===== config.mk =====
export PLATFORM = asap7
export DESIGN_NAME = mem_access_unit
export DESIGN_NICKNAME = d
export VERILOG_FILES = /design/src/rtl/mem_access_unit.sv
export SDC_FILE = /design/constraint.sdc
export NUM_CORES = 1
export LEC_CHECK = 0
export BUFFER_PORTS_ARGS = -buffer_cell BUFx4_ASAP7_75t_R
export CAP_MARGIN = 15
export CORE_ASPECT_RATIO = 0.5
export CORE_MARGIN = 2.5
export CORE_UTILIZATION = 35
export CORNER = TC
export CTS_CLUSTER_SIZE = 12
export DETAILED_ROUTE_END_ITERATION = 8
export GPL_TIMING_DRIVEN = 0
export PLACE_DENSITY = 0.62
export SETUP_SLACK_MARGIN = 15.0
export SYNTH_ARGS = -nofsm -noshare
export SYNTH_HDL_FRONTEND = slang
export SYNTH_SLANG_ARGS = --single-unit

===== constraint.sdc =====
# times in ps, capacitances in fF
create_clock -name clk -period 1890 [get_ports clk]
set_input_delay 283.5 -clock clk [delete_from_list [all_inputs] [get_ports clk]]
set_output_delay 283.5 -clock clk [all_outputs]
set_load 1 [all_outputs]

===== src/rtl/mem_access_unit.sv =====
// Memory-stage data-memory initiator: formats load/store requests, extends load data, registers WB fields.
// Optional build macro MISALIGN_TRAP_EN: misaligned half/word accesses retire as traps instead of issuing.
module mem_access_unit #(
  parameter int XLEN = 32
) (
  input  logic            clk,
  input  logic            rst,
  input  logic            ex_valid,
  output logic            ex_ready,
  input  logic [XLEN-1:0] ex_addr,
  input  logic [XLEN-1:0] ex_opr_res,
  input  logic [XLEN-1:0] ex_wdata,
  input  logic            ex_rd_en,
  input  logic            ex_wr_en,
  input  logic [1:0]      ex_size,
  input  logic            ex_unsigned,
  input  logic [4:0]      ex_rd,
  input  logic [XLEN-1:0] ex_pc4,
  input  logic            ex_rf_en,
  input  logic [1:0]      ex_wb_sel,
  output logic            dmem_req_valid,
  input  logic            dmem_req_ready,
  output logic [XLEN-1:0] dmem_addr,
  output logic            dmem_we,
  output logic [3:0]      dmem_be,
  output logic [XLEN-1:0] dmem_wdata,
  input  logic            dmem_rsp_valid,
  input  logic [XLEN-1:0] dmem_rdata,
  output logic            wb_valid,
  output logic [XLEN-1:0] wb_opr_res,
  output logic [XLEN-1:0] wb_dmem_rdata,
  output logic [XLEN-1:0] wb_lsu_rdata,
  output logic [4:0]      wb_rd,
  output logic [XLEN-1:0] wb_pc4,
  output logic            wb_rf_en,
  output logic [1:0]      wb_wb_sel,
  output logic            wb_misalign
);

  typedef enum logic [1:0] {S_IDLE, S_REQ, S_WAIT} state_t;

  state_t            state_q, state_d;
  logic [1:0]        off_q, off_d;
  logic [1:0]        size_q, size_d;
  logic              uns_q, uns_d;
  logic              store_q, store_d;
  logic [4:0]        rd_q, rd_d;
  logic [XLEN-1:0]   pc4_q, pc4_d;
  logic [XLEN-1:0]   opr_q, opr_d;
  logic              rf_en_q, rf_en_d;
  logic [1:0]        wb_sel_q, wb_sel_d;
  logic              req_valid_q, req_valid_d;
  logic [XLEN-1:0]   req_addr_q, req_addr_d;
  logic              req_we_q, req_we_d;
  logic [3:0]        req_be_q, req_be_d;
  logic [XLEN-1:0]   req_wdata_q, req_wdata_d;
  logic              wb_valid_q, wb_valid_d;
  logic [XLEN-1:0]   wb_opr_res_q, wb_opr_res_d;
  logic [XLEN-1:0]   wb_dmem_rdata_q, wb_dmem_rdata_d;
  logic [XLEN-1:0]   wb_lsu_rdata_q, wb_lsu_rdata_d;
  logic [4:0]        wb_rd_q, wb_rd_d;
  logic [XLEN-1:0]   wb_pc4_q, wb_pc4_d;
  logic              wb_rf_en_q, wb_rf_en_d;
  logic [1:0]        wb_wb_sel_q, wb_wb_sel_d;
  logic              wb_misalign_q, wb_misalign_d;

  logic              is_mem;
  logic              misaligned;
  logic              mis_trap;
  logic [1:0]        ex_off;

  // Size 2'b11 falls into the word cases via size[1].
  function automatic logic [1:0] align_off(input logic [1:0] addr_lo, input logic [1:0] size);
    if (size[1])              return 2'b00;
    else if (size == 2'b01)   return {addr_lo[1], 1'b0};
    else                      return addr_lo;
  endfunction

  function automatic logic [3:0] fmt_be(input logic [1:0] off, input logic [1:0] size);
    if (size[1])              return 4'b1111;
    else if (size == 2'b01)   return 4'b0011 << off;
    else                      return 4'b0001 << off;
  endfunction

  function automatic logic [XLEN-1:0] fmt_wdata(input logic [XLEN-1:0] wd, input logic [1:0] size);
    if (size[1])              return wd;
    else if (size == 2'b01)   return {2{wd[15:0]}};
    else                      return {4{wd[7:0]}};
  endfunction

  function automatic logic [XLEN-1:0] load_extend(input logic [XLEN-1:0] rdata, input logic [1:0] off,
                                                  input logic [1:0] size, input logic uns);
    logic [XLEN-1:0]    sh;
    logic signed [7:0]  b;
    logic signed [15:0] h;
    sh = rdata >> {off, 3'b000};
    b  = sh[7:0];
    h  = sh[15:0];
    if (size[1])              return sh;
    else if (size == 2'b01)   return uns ? {16'h0, sh[15:0]} : XLEN'(h);
    else                      return uns ? {24'h0, sh[7:0]}  : XLEN'(b);
  endfunction

  assign is_mem     = ex_rd_en | ex_wr_en;
  assign ex_off     = align_off(ex_addr[1:0], ex_size);
  assign misaligned = (ex_size == 2'b01 && ex_addr[0]) || (ex_size[1] && ex_addr[1:0] != 2'b00);
`ifdef MISALIGN_TRAP_EN
  assign mis_trap   = is_mem & misaligned;
`else
  assign mis_trap   = 1'b0;
`endif

  always_comb begin
    state_d         = state_q;
    off_d           = off_q;
    size_d          = size_q;
    uns_d           = uns_q;
    store_d         = store_q;
    rd_d            = rd_q;
    pc4_d           = pc4_q;
    opr_d           = opr_q;
    rf_en_d         = rf_en_q;
    wb_sel_d        = wb_sel_q;
    req_valid_d     = req_valid_q;
    req_addr_d      = req_addr_q;
    req_we_d        = req_we_q;
    req_be_d        = req_be_q;
    req_wdata_d     = req_wdata_q;
    wb_valid_d      = 1'b0;
    wb_opr_res_d    = wb_opr_res_q;
    wb_dmem_rdata_d = wb_dmem_rdata_q;
    wb_lsu_rdata_d  = wb_lsu_rdata_q;
    wb_rd_d         = wb_rd_q;
    wb_pc4_d        = wb_pc4_q;
    wb_rf_en_d      = wb_rf_en_q;
    wb_wb_sel_d     = wb_wb_sel_q;
    wb_misalign_d   = wb_misalign_q;
    case (state_q)
      S_IDLE: begin
        if (ex_valid) begin
          if (!is_mem || mis_trap) begin
            // Pass-through and misalignment traps both retire directly from IDLE.
            wb_valid_d      = 1'b1;
            wb_opr_res_d    = ex_opr_res;
            wb_dmem_rdata_d = '0;
            wb_lsu_rdata_d  = '0;
            wb_rd_d         = ex_rd;
            wb_pc4_d        = ex_pc4;
            wb_rf_en_d      = ex_rf_en & ~mis_trap;
            wb_wb_sel_d     = ex_wb_sel;
            wb_misalign_d   = mis_trap;
          end else begin
            state_d     = S_REQ;
            off_d       = ex_off;
            size_d      = ex_size;
            uns_d       = ex_unsigned;
            store_d     = ex_wr_en;
            rd_d        = ex_rd;
            pc4_d       = ex_pc4;
            opr_d       = ex_opr_res;
            rf_en_d     = ex_rf_en;
            wb_sel_d    = ex_wb_sel;
            req_valid_d = 1'b1;
            req_addr_d  = {ex_addr[XLEN-1:2], 2'b00};
            req_we_d    = ex_wr_en;
            req_be_d    = fmt_be(ex_off, ex_size);
            req_wdata_d = fmt_wdata(ex_wdata, ex_size);
          end
        end
      end
      S_REQ: begin
        if (dmem_req_ready) begin
          req_valid_d = 1'b0;
          if (store_q) begin
            state_d         = S_IDLE;
            wb_valid_d      = 1'b1;
            wb_opr_res_d    = opr_q;
            wb_dmem_rdata_d = '0;
            wb_lsu_rdata_d  = '0;
            wb_rd_d         = rd_q;
            wb_pc4_d        = pc4_q;
            wb_rf_en_d      = 1'b0;
            wb_wb_sel_d     = wb_sel_q;
            wb_misalign_d   = 1'b0;
          end else begin
            state_d = S_WAIT;
          end
        end
      end
      S_WAIT: begin
        if (dmem_rsp_valid) begin
          state_d         = S_IDLE;
          wb_valid_d      = 1'b1;
          wb_opr_res_d    = opr_q;
          wb_dmem_rdata_d = dmem_rdata;
          wb_lsu_rdata_d  = load_extend(dmem_rdata, off_q, size_q, uns_q);
          wb_rd_d         = rd_q;
          wb_pc4_d        = pc4_q;
          wb_rf_en_d      = rf_en_q;
          wb_wb_sel_d     = wb_sel_q;
          wb_misalign_d   = 1'b0;
        end
      end
      default: state_d = S_IDLE;
    endcase
  end

  always_ff @(posedge clk or posedge rst) begin
    if (rst) begin
      state_q         <= S_IDLE;
      off_q           <= '0;
      size_q          <= '0;
      uns_q           <= 1'b0;
      store_q         <= 1'b0;
      rd_q            <= '0;
      pc4_q           <= '0;
      opr_q           <= '0;
      rf_en_q         <= 1'b0;
      wb_sel_q        <= '0;
      req_valid_q     <= 1'b0;
      req_addr_q      <= '0;
      req_we_q        <= 1'b0;
      req_be_q        <= '0;
      req_wdata_q     <= '0;
      wb_valid_q      <= 1'b0;
      wb_opr_res_q    <= '0;
      wb_dmem_rdata_q <= '0;
      wb_lsu_rdata_q  <= '0;
      wb_rd_q         <= '0;
      wb_pc4_q        <= '0;
      wb_rf_en_q      <= 1'b0;
      wb_wb_sel_q     <= '0;
      wb_misalign_q   <= 1'b0;
    end else begin
      state_q         <= state_d;
      off_q           <= off_d;
      size_q          <= size_d;
      uns_q           <= uns_d;
      store_q         <= store_d;
      rd_q            <= rd_d;
      pc4_q           <= pc4_d;
      opr_q           <= opr_d;
      rf_en_q         <= rf_en_d;
      wb_sel_q        <= wb_sel_d;
      req_valid_q     <= req_valid_d;
      req_addr_q      <= req_addr_d;
      req_we_q        <= req_we_d;
      req_be_q        <= req_be_d;
      req_wdata_q     <= req_wdata_d;
      wb_valid_q      <= wb_valid_d;
      wb_opr_res_q    <= wb_opr_res_d;
      wb_dmem_rdata_q <= wb_dmem_rdata_d;
      wb_lsu_rdata_q  <= wb_lsu_rdata_d;
      wb_rd_q         <= wb_rd_d;
      wb_pc4_q        <= wb_pc4_d;
      wb_rf_en_q      <= wb_rf_en_d;
      wb_wb_sel_q     <= wb_wb_sel_d;
      wb_misalign_q   <= wb_misalign_d;
    end
  end

  assign ex_ready       = (state_q == S_IDLE) && !rst;
  assign dmem_req_valid = req_valid_q;
  assign dmem_addr      = req_addr_q;
  assign dmem_we        = req_we_q;
  assign dmem_be        = req_be_q;
  assign dmem_wdata     = req_wdata_q;
  assign wb_valid       = wb_valid_q;
  assign wb_opr_res     = wb_opr_res_q;
  assign wb_dmem_rdata  = wb_dmem_rdata_q;
  assign wb_lsu_rdata   = wb_lsu_rdata_q;
  assign wb_rd          = wb_rd_q;
  assign wb_pc4         = wb_pc4_q;
  assign wb_rf_en       = wb_rf_en_q;
  assign wb_wb_sel      = wb_wb_sel_q;
  assign wb_misalign    = wb_misalign_q;

endmodule


==> summary.txt, run 1 <==
Yosys
  • Area leader, netlist: DFFASRHQNx1
  • Simple-gate portion of the synthesized area: 0.1354
  • Most frequent cell after synthesis: DFFASRHQNx1
  • Synthesized cell area: 205.7 sq um
  • Compound-Gate Fraction of Synth Area: 0.2383
  • Area contributors post-synth: DFFASRHQNx1 (52%), OA21x2 (10%), NAND2x1 (7.7%)
  • Xor/xnor share of the synthesized area: 0.0007798
  • Top cells by count, synth: DFFASRHQNx1 (284), INVx1 (247), OA21x2 (204)
  • Yosys top cell area share: 0.5234
  • Flops & latches, synth: 284
  • Count of cell types in the netlist: 31
  • Largest family of logic cells by synthesized area: compound AO/OA/AOI/OAI gates
  • Top FF cell, synth: DFFASRHQNx1
  • Adder-cell area share of the yosys netlist: 0
  • Number of synthesis warnings: 1
  • Async S/R FF share, synth: 1.000
  • Syn avg cell area: 0.1441 sq um
  • Syn Inst Count: 1427
  • Register area share after synthesis: 0.5234

Job
  • Max-cap viol count: 0

Timing
  • Final Max Slew Viols: 0
  • Worst Clk Skew: 10.40 ps
  • Min Clock Period, post-route: 740.4 ps
  • Relative slew slack: 0.6699
  • Final period util: 0.3918
  • Final hold viol count: 0
  • Final-report setup violation count: 0
  • TNS Setup: 0 ps
  • RSZ-0062 raised after global routing: no
  • Worst-margin pin slew: 105.6 ps
  • Max Clk Rate: 1.351 GHz

Floorplanning
  • Die Span X: 39.28 um
  • Die area: 869.7 sq um
  • Io pins: 387
  • Core footprint: 573.1 sq um
  • Rows: 62
  • Initial Util: 0.3589
  • Die Ht: 22.14 um

Clock tree
  • CTS Buffer Depth: 3
  • Setup Buffers After CTS: 0
  • CTS hold repair buffers: 0
  • Clock sinks: 284
  • H-tree depth: 1
  • Clock latency on the worst-skew pair: 95 ps
  • Clk slew on worst S/H paths: 12 ps
  • Post_cts resized: 0
  • Root buf cell: BUFx8
  • Cts bufs inserted: 27
  • CTS tree: built

Critical path
  • CP startpoint kind: input port
  • R2R Setup Slk: 1583 ps
  • CP dominant cell by count: BUFx4
  • CP required: 1607 ps
  • CP endpoint kind: output pin
  • Slowest cell delay on critical path: 48 ps
  • Worst setup path class: in -> out
  • CP Data Arrival Time: 457 ps
  • Worst-path fanout max: 45
  • Slowest library cell on the worst path: BUFx24
  • Crit-path cells: BUFx4, INVx4, BUFx24, AND3x1, BUFx4

Final layout
  • Nets: 2306
  • Share of layout cells above drive strength 1: 0.4081
  • Antenna Diode Count: 0
  • Area grow syn2layout: 32.35%
  • Final core utilization: 0.4750

Place
  • I/O Buffers: 382
  • DP HPWL: 5150 um
  • Gpl congestion: 0.5622

Detailed routing
  • Initial DRC Count: 333
  • Wire per inst: 2.837 um
  • DR pass1 iterations: 4
  • Drc violations: 0
  • Number of vias in the routed layout: 15590
  • Routed Wire Length: 6478 um
  • Number of antenna-violating nets in the routed design: 0
  • Wl on M2: 2026 um
  • M4 wire length: 545 um
  • Vias/cell: 6.830
  • M3 wire length: 3013 um

Global route
  • Gr ovfl total: 0
  • Largest net degree at the start of global routing: 59
  • First-pass GRT wire length: 9126 um
  • GRT Resource Usage Total: 0.08679
  • Vias in the first global route: 14250

Min path
  • Worst hold path class: reg -> reg

Power
  • Total power: 948.2 uW
  • Power density cells: 3483 mW/mm^2
  • Leak pwr: 211.7 nW
  • Peak supply drop: 1.207 mV

Outcome
  • Status: finished, final reports clean
==> final cells by class <==
cell class / count / area [sq um]
fillers: 3107 / 300.9
flip-flops and latches: 284 / 107.7
multi-input cells: 789 / 77.01
repair buffers: 387 / 41.17
tie cells: 287 / 12.55
inverters: 250 / 11.11
plain buffers: 102 / 9.856
clock buffers: 27 / 8.223
well taps: 156 / 4.549
clock inverters: 1 / 0.07290
==> final timing paths <==
| kind | startpoint | to | cells past startpoint |
|---|---|---|---|
| max in group asynchronous | rst | dmem_wdata[9] | 4 |
| min in group asynchronous | rst | wb_opr_res[14] | 2 |
| setup reg to reg | state_q[1] | dmem_addr[3] | 8 |
| hold reg to reg | dmem_be[0] | dmem_be[0] | 1 |
| setup / recovery | rst | ex_ready | 5 |
| hold / removal | dmem_be[0] | dmem_be[0] | 1 |
==> flip-flops by register name, summed over array words and instances (netlist names), 2 cells and up <==
name,cells
opr_q,32
wb_lsu_rdata,32
wb_wb_sel,2
size_q,2
dmem_be,4
dmem_addr,30
state_q,2
dmem_wdata,32
wb_dmem_rdata,32
wb_opr_res,32
pc4_q,32
wb_sel_q,2
wb_pc4,32
rd_q,5
wb_rd,5
off_q,2
==> where the power goes <==
part           internal (mW)  switching [mW]  leakage [nW]
sequential             0.295          0.0408          50.9
clock                 0.0921          0.0678          13.1
combinational          0.252           0.201           148
total                  0.638           0.309           212
==> critical path, delay by kind of cell <==
kind / cells / cell delay, ps
buffers and inverters: 4 / 132
AND/OR/NAND/NOR: 1 / 29
==> cell usage in the layout (no fill, tap or decap), drive strengths merged <==
cell       instances
OA21             204
BUF              516
AOI21             18
TIELO              3
AND2              23
OAI21              2
OR2               88
AO32              39
OAI22              8
NOR2               3
AND4               2
XOR2               1
AO21             144
TIEHI            284
AND3               7
OA31               1
OR3               13
DFFASRHQN        284
OA211             29
INV              251
AO221             27
NAND2            180
==> metal layers <==
layer,up-vias,track usage,part of all wire
M1,5705,-,-
M2,8557,0.1596,0.31
M3,894,0.1733,0.47
M4,432,0.03124,0.084
M5,4,0.06469,0.14
M6,0,0,0
M7,-,0,0
==> through the flow <==
stage | hold slack, ps | area [sq um] | setup WS (ps) | instances
floorplan | 54.75 | 218.1 | 359.4 | 1712
global placement | 56.92 | 261.7 | 42.68 | 2250
detailed placement | 56.75 | 263.9 | 1147 | 2255
CTS | 57.20 | 272.2 | 1147 | 2283
global route | 58.67 | 272.2 | 1140 | 2283
finish | 56.51 | 272.2 | 1150 | 2283
==> cell families after synthesis <==
group	Yosys count
compound gates	472
other cells	2
flops	284
buf+inv	352
xor+xnor	1
simple gates	316
Note: power is estimated with default switching activity, not from simulation.
==> inputs of run 2 (changes only) <==
- ABC_AREA: not set -> 1
- PLACE_DENSITY: 0.62 -> 0.64
- clock period: 1890 -> 640 ps (I/O delays scaled with it)
==> summary.txt, run 2 <==
Yosys
  • Top FF cell, synth: DFFASRHQNx1
  • Top cells by count, synth: NOR2x1 (290), DFFASRHQNx1 (284), INVx1 (262)
  • Flops & latches, synth: 284
  • Syn avg cell area: 0.1391 sq um
  • Most frequent cell after synthesis: NOR2x1
  • Yosys top cell area share: 0.5128
  • Number of synthesis warnings: 1
  • Area contributors post-synth: DFFASRHQNx1 (51%), NOR2x1 (12%), AO21x1 (10%)
  • Count of cell types in the netlist: 27
  • Area leader, netlist: DFFASRHQNx1
  • Synthesized cell area: 210.0 sq um
  • Async S/R FF share, synth: 1.000
  • Register area share after synthesis: 0.5128
  • Syn Inst Count: 1509

Clock tree
  • Clock latency on the worst-skew pair: 101 ps
  • Setup Buffers After CTS: 0
  • H-tree depth: 1
  • Post_cts resized: 0
  • Clock sinks: 284
  • Clk slew on worst S/H paths: 13 ps
  • CTS hold repair buffers: 0
  • CTS tree: built
  • Cts bufs inserted: 27
  • CTS Buffer Depth: 3
  • Root buf cell: BUFx8

Timing
  • Max Clk Rate: 2.675 GHz
  • Relative slew slack: 0.09750
  • RSZ-0062 raised after global routing: no
  • Final period util: 0.5840
  • Setup ws final: 266.2 ps
  • Worst-margin pin slew: 288.8 ps
  • Final hold viol count: 0
  • Final-report setup violation count: 0
  • Final Max Slew Viols: 0
  • Min Clock Period, post-route: 373.8 ps
  • Worst Clk Skew: 10.39 ps

Detailed routing
  • Wire per inst: 2.632 um
  • Vias/cell: 6.601
  • Initial DRC Count: 312
  • Drc violations: 0
  • DR pass1 iterations: 4
  • Routed Wire Length: 6228 um
  • Number of vias in the routed layout: 15620
  • Number of antenna-violating nets in the routed design: 0

Power
  • Power density cells: 11450 mW/mm^2
  • Seq pwr share: 0.325
  • Peak supply drop: 4.613 mV
  • Total power: 3.162 mW
  • Sw frac: 0.3999
  • Combinational share of power: 0.523
  • Clock power frac: 0.153
  • Leak pwr: 197.1 nW
  • Switching power: 1.264 mW
  • Internal power: 1.897 mW

Place
  • I/O Buffers: 382
  • DP Worst Slack: 268.5 ps
  • DP HPWL: 4937 um
  • Gpl congestion: 0.5568

Critical path
  • Crit-path cells: BUFx4, INVx8, BUFx24, AND3x1, BUFx4
  • Worst setup path class: in -> out
  • CP endpoint kind: output pin
  • CP startpoint: rst
  • Slowest library cell on the worst path: BUFx24
  • Slowest cell delay on critical path: 43 ps
  • R2R depth: 10
  • CP Data Arrival Time: 278 ps
  • CP delay by family, top: buffers and inverters
  • CP bufs+invs: 4
  • WP depth: 5
  • Worst-path fanout max: 69
  • CP required: 544 ps
  • CP startpoint kind: input port
  • CP dominant cell by count: BUFx4
  • R2R Path Start: state_q[1]

Outcome
  • Status: finished, final reports clean

Floorplanning
  • Die Span X: 39.64 um
  • Initial Util: 0.3571
  • Io pins: 387
  • Rows: 63
  • Die area: 884.7 sq um
  • Die Ht: 22.32 um
  • Core footprint: 587.9 sq um

Global route
  • First-pass GRT wire length: 9084 um
  • Vias in the first global route: 14630
  • GRT Resource Usage Total: 0.08265
  • Largest net degree at the start of global routing: 95
  • Gr ovfl total: 0

Final layout
  • Most frequent cells in the layout: BUFx4 (382), NOR2x1 (290), DFFASRHQNx1 (284), TIEHIx1 (284), INVx1 (261)
  • Antenna Diode Count: 0
  • Register Area: 107.7 sq um
  • Commonest non-fill, non-tap cell in the layout: BUFx4
  • Number of fill cells: 3095
  • Nets: 2386
  • Share of layout cells above drive strength 1: 0.2572
  • Area grow syn2layout: 31.53%
  • Final core utilization: 0.4698
  • Footprint of the multi-input gates: 82.92 sq um

Job
  • Max-cap viol count: 0

Min path
  • Worst hold path class: in -> async
## run 2: changes by cell type after synthesis, sizes merged, moves of 34 or more
cell,change
OAI21,+34
AOI21,+67
NOR2,+291
NAND2,-91
AO32,-39
OR2,-88
AO21,+102
OA21,-186
## run 2: cells by family (layout without fill, tap and decap cells)
group,Yosys count,in the layout,synth area share
flip-flops,284,284,0.5128
buffers and inverters,359,773,0.09188
AO/OA/AOI/OAI,439,439,0.2162
AND/OR/NAND/NOR,425,425,0.1788
other,2,287,0.0004167
## run 2: per-layer routing
| metal | wire length, um | up-vias | global-route usage |
|---|---|---|---|
| M2 | 1990 | 8529 | 0.1551 |
| M4 | 458 | 443 | 0.02517 |
| M6 | 1 | 0 | 0 |
| M1 | - | 5785 | - |
| M7 | 0 | - | 0 |
| M3 | 2923 | 851 | 0.1634 |
| M5 | 855 | 10 | 0.06418 |
## run 2: stage by stage
step,area [sq um],std cells,TNS (ps),hold slack [ps]
after floorplan,222.4,1794,0,54.00
after global placement,266.0,2334,-76.20,55.35
after detailed placement,267.4,2337,0,56.05
after CTS,276.2,2366,0,13.83
after global routing,276.2,2366,0,7.429
final,276.2,2366,0,15.95
## run 2: final cells by class
class	count	share of cell area
multi-input cells	864	0.3002
inverters	265	0.04255
repair buffers	385	0.1459
tie cells	287	0.04546
clock inverters	2	0.001848
plain buffers	94	0.02766
clock buffers	27	0.02978
flip-flops and latches	284	0.3898
well taps	158	0.01668
## run 2: path summary, 6_finish.rpt
kind                                      to  slack [ps]
setup / recovery                    ex_ready         266
hold / removal                      wb_valid          16
setup reg to reg                  wb_pc4[11]         297
hold reg to reg            wb_dmem_rdata[17]          56
max in group asynchronous      dmem_addr[27]         421
min in group clk                   opr_q[24]          23
## run 2: power groups by stage
stage	combinational [mW]	clock, mW	sequential, mW
6_report	1.65	0.482	1.03
4_1_cts	1.68	0.489	1.03
2_1_floorplan	1.17	0	1.02
3_5_place_dp	1.67	0	1.04
3_3_place_gp	1.66	0	1.04
5_1_grt	1.75	0.507	1.04
## run 2: worst reg2reg max path: stages, from the launching register on
cell and delay, ps:
DFFASRHQNx1 81, INVx2 22, NOR2x2 18, NAND2x1 16
NAND2x1 24, NOR2x2 25, NAND2x2 24, BUFx6f 29
BUFx6f 38, NOR2x1 24, AOI21x1 15
==> inputs of run 3 (changes only) <==
- ABC_AREA: 1 -> 0
- PLACE_DENSITY: 0.64 -> 0.62
- clock period: 640 -> 350 ps (I/O delays scaled with it)
==> summary.txt, run 3 (synthesis gave the netlist of run 1 again) <==
Critical path
  • R2r endpoint: wb_pc4[1]
  • R2R depth: 8
  • Worst setup path class: reg -> out
  • Slowest library cell on the worst path: DFFASRHQNx1
  • CP startpoint kind: flop
  • Crit-path cells: BUFx6f, BUFx4f, AND3x1, BUFx4
  • CP startpoint: state_q[0]
  • CP Data Arrival Time: 271 ps
  • Worst-path fanout max: 17
  • Slowest cell delay on critical path: 57 ps
  • CP required: 298 ps
  • CP endpoint kind: output pin
  • R2R Path Start: state_q[0]
  • R2R Setup Slk: 37 ps

Clock tree
  • Root buf cell: BUFx8
  • Cts bufs inserted: 27
  • Clock latency on the worst-skew pair: 97 ps
  • CTS tree: built
  • CTS Buffer Depth: 3
  • Setup Buffers After CTS: 0
  • H-tree depth: 1
  • Clk slew on worst S/H paths: 12 ps
  • Clock sinks: 284

Detailed routing
  • M3 wire length: 3396 um
  • Vias/cell: 6.698
  • Drc violations: 0
  • M4 wire length: 566 um
  • Initial DRC Count: 320
  • Number of vias in the routed layout: 16830
  • Routed Wire Length: 6626 um
  • DR pass1 iterations: 4
  • Number of antenna-violating nets in the routed design: 0
  • Wl on M2: 2068 um
  • Wire per inst: 2.637 um

Final layout
  • Area grow syn2layout: 40.23%
  • Share of layout cells above drive strength 1: 0.4658
  • Nets: 2535
  • Antenna Diode Count: 0
  • Most frequent cells in the layout: BUFx4 (382), BUFx2 (286), DFFASRHQNx1 (284), TIEHIx1 (284), INVx1 (246)
  • Commonest non-fill, non-tap cell in the layout: BUFx4

Floorplanning
  • Die area: 869.7 sq um
  • Die Span X: 39.28 um
  • Die Ht: 22.14 um
  • Io pins: 387
  • Initial Util: 0.3589
  • Rows: 62
  • Core footprint: 573.1 sq um

Timing
  • Min Clock Period, post-route: 323.7 ps
  • Worst Clk Skew: 9.743 ps
  • Final hold viol count: 0
  • Max Clk Rate: 3.090 GHz
  • Final period util: 0.9248
  • Setup ws final: 26.33 ps
  • Worst-margin pin slew: 263.6 ps
  • Relative slew slack: 0.1762
  • Final-report setup violation count: 0
  • RSZ-0062 raised after global routing: no
  • Final Max Slew Viols: 0
  • TNS Setup: 0 ps

Min path
  • Worst hold path class: in -> reg
  • Hold path depth: 3
  • WHS Endpoint: opr_q[21]
  • Hold Crit Start: ex_opr_res[21]

Outcome
  • Status: finished, final reports clean

Power
  • Power density cells: 17970 mW/mm^2
  • Peak supply drop: 7.148 mV
  • Leak pwr: 226.5 nW

Global route
  • Vias in the first global route: 15390
  • First-pass GRT wire length: 9475 um
  • Gr ovfl total: 0
  • Largest net degree at the start of global routing: 92
  • GRT Resource Usage Total: 0.08858

Place
  • Gpl congestion: 0.5706
  • DP Worst Slack: 37.08 ps
  • I/O Buffers: 382
  • DP HPWL: 5112 um

Job
  • Max-cap viol count: 0
-- run 3: metrics by stage --
| stage | instance area [sq um] | total power, mW | std cells | utilization | hold slack (ps) |
|---|---|---|---|---|---|
| after floorplan | 218.2 | 3.392 | 1712 | - | 54.75 |
| after global placement | 261.7 | 4.290 | 2250 | 0.4567 | 57.00 |
| after detailed placement | 263.1 | 4.303 | 2253 | 0.4591 | 57.38 |
| after CTS | 285.8 | 5.216 | 2477 | 0.4987 | 0.007411 |
| after global routing | 288.4 | 5.375 | 2513 | 0.5033 | 0.1401 |
| final | 288.4 | 5.183 | 2513 | 0.5033 | 5.199 |
-- run 3: report_power, final --
group	switching, mW	internal [mW]	total [mW]	leakage [nW]
clock	0.368	0.500	0.868	13.3
sequential	0.221	1.59	1.81	50.9
combinational	1.11	1.39	2.50	162
total	1.70	3.48	5.18	227
-- run 3: metal layers --
layer  up-vias  track usage  part of all wire
M7           -            0                 0
M6           0            0                 0
M5           0      0.04134             0.090
M4         408      0.02780             0.085
M3        1006       0.1962              0.51
M2        9255       0.1655              0.31
M1        6164            -                 -
-- run 3: critical path: cells and delay by family, from the launching register on --
family | cells | cell delay (ps)
buffers and inverters | 3 | 85
flip-flops | 1 | 57
AND/OR/NAND/NOR | 1 | 27
-- run 3: worst max path at each step --
stage,slack (ps),cells past startpoint,end
finish,26,4,ex_ready
global route,17,4,ex_ready
CTS,23,4,ex_ready
detailed placement,37,9,dmem_addr[8]
global placement,-101,4,ex_ready
floorplan,22,2,ex_ready
-- run 3: cell type report --
type	instances	area (sq um)
plain buffers	101	9.827
flip-flops and latches	284	107.7
repair buffers	617	57.21
fillers	3000	284.7
tie cells	287	12.55
clock buffers	27	8.223
well taps	156	4.549
multi-input cells	789	77.01
clock inverters	2	0.2187
inverters	250	11.17
-- run 3: timing repair --
| action | CTS | global route |
|---|---|---|
| endpoints found under the setup margin | 1 | 0 |
| hold endpoints to repair | 209 | 36 |
| hold buffers | 196 | 36 |
| resized for setup | 2 | 0 |
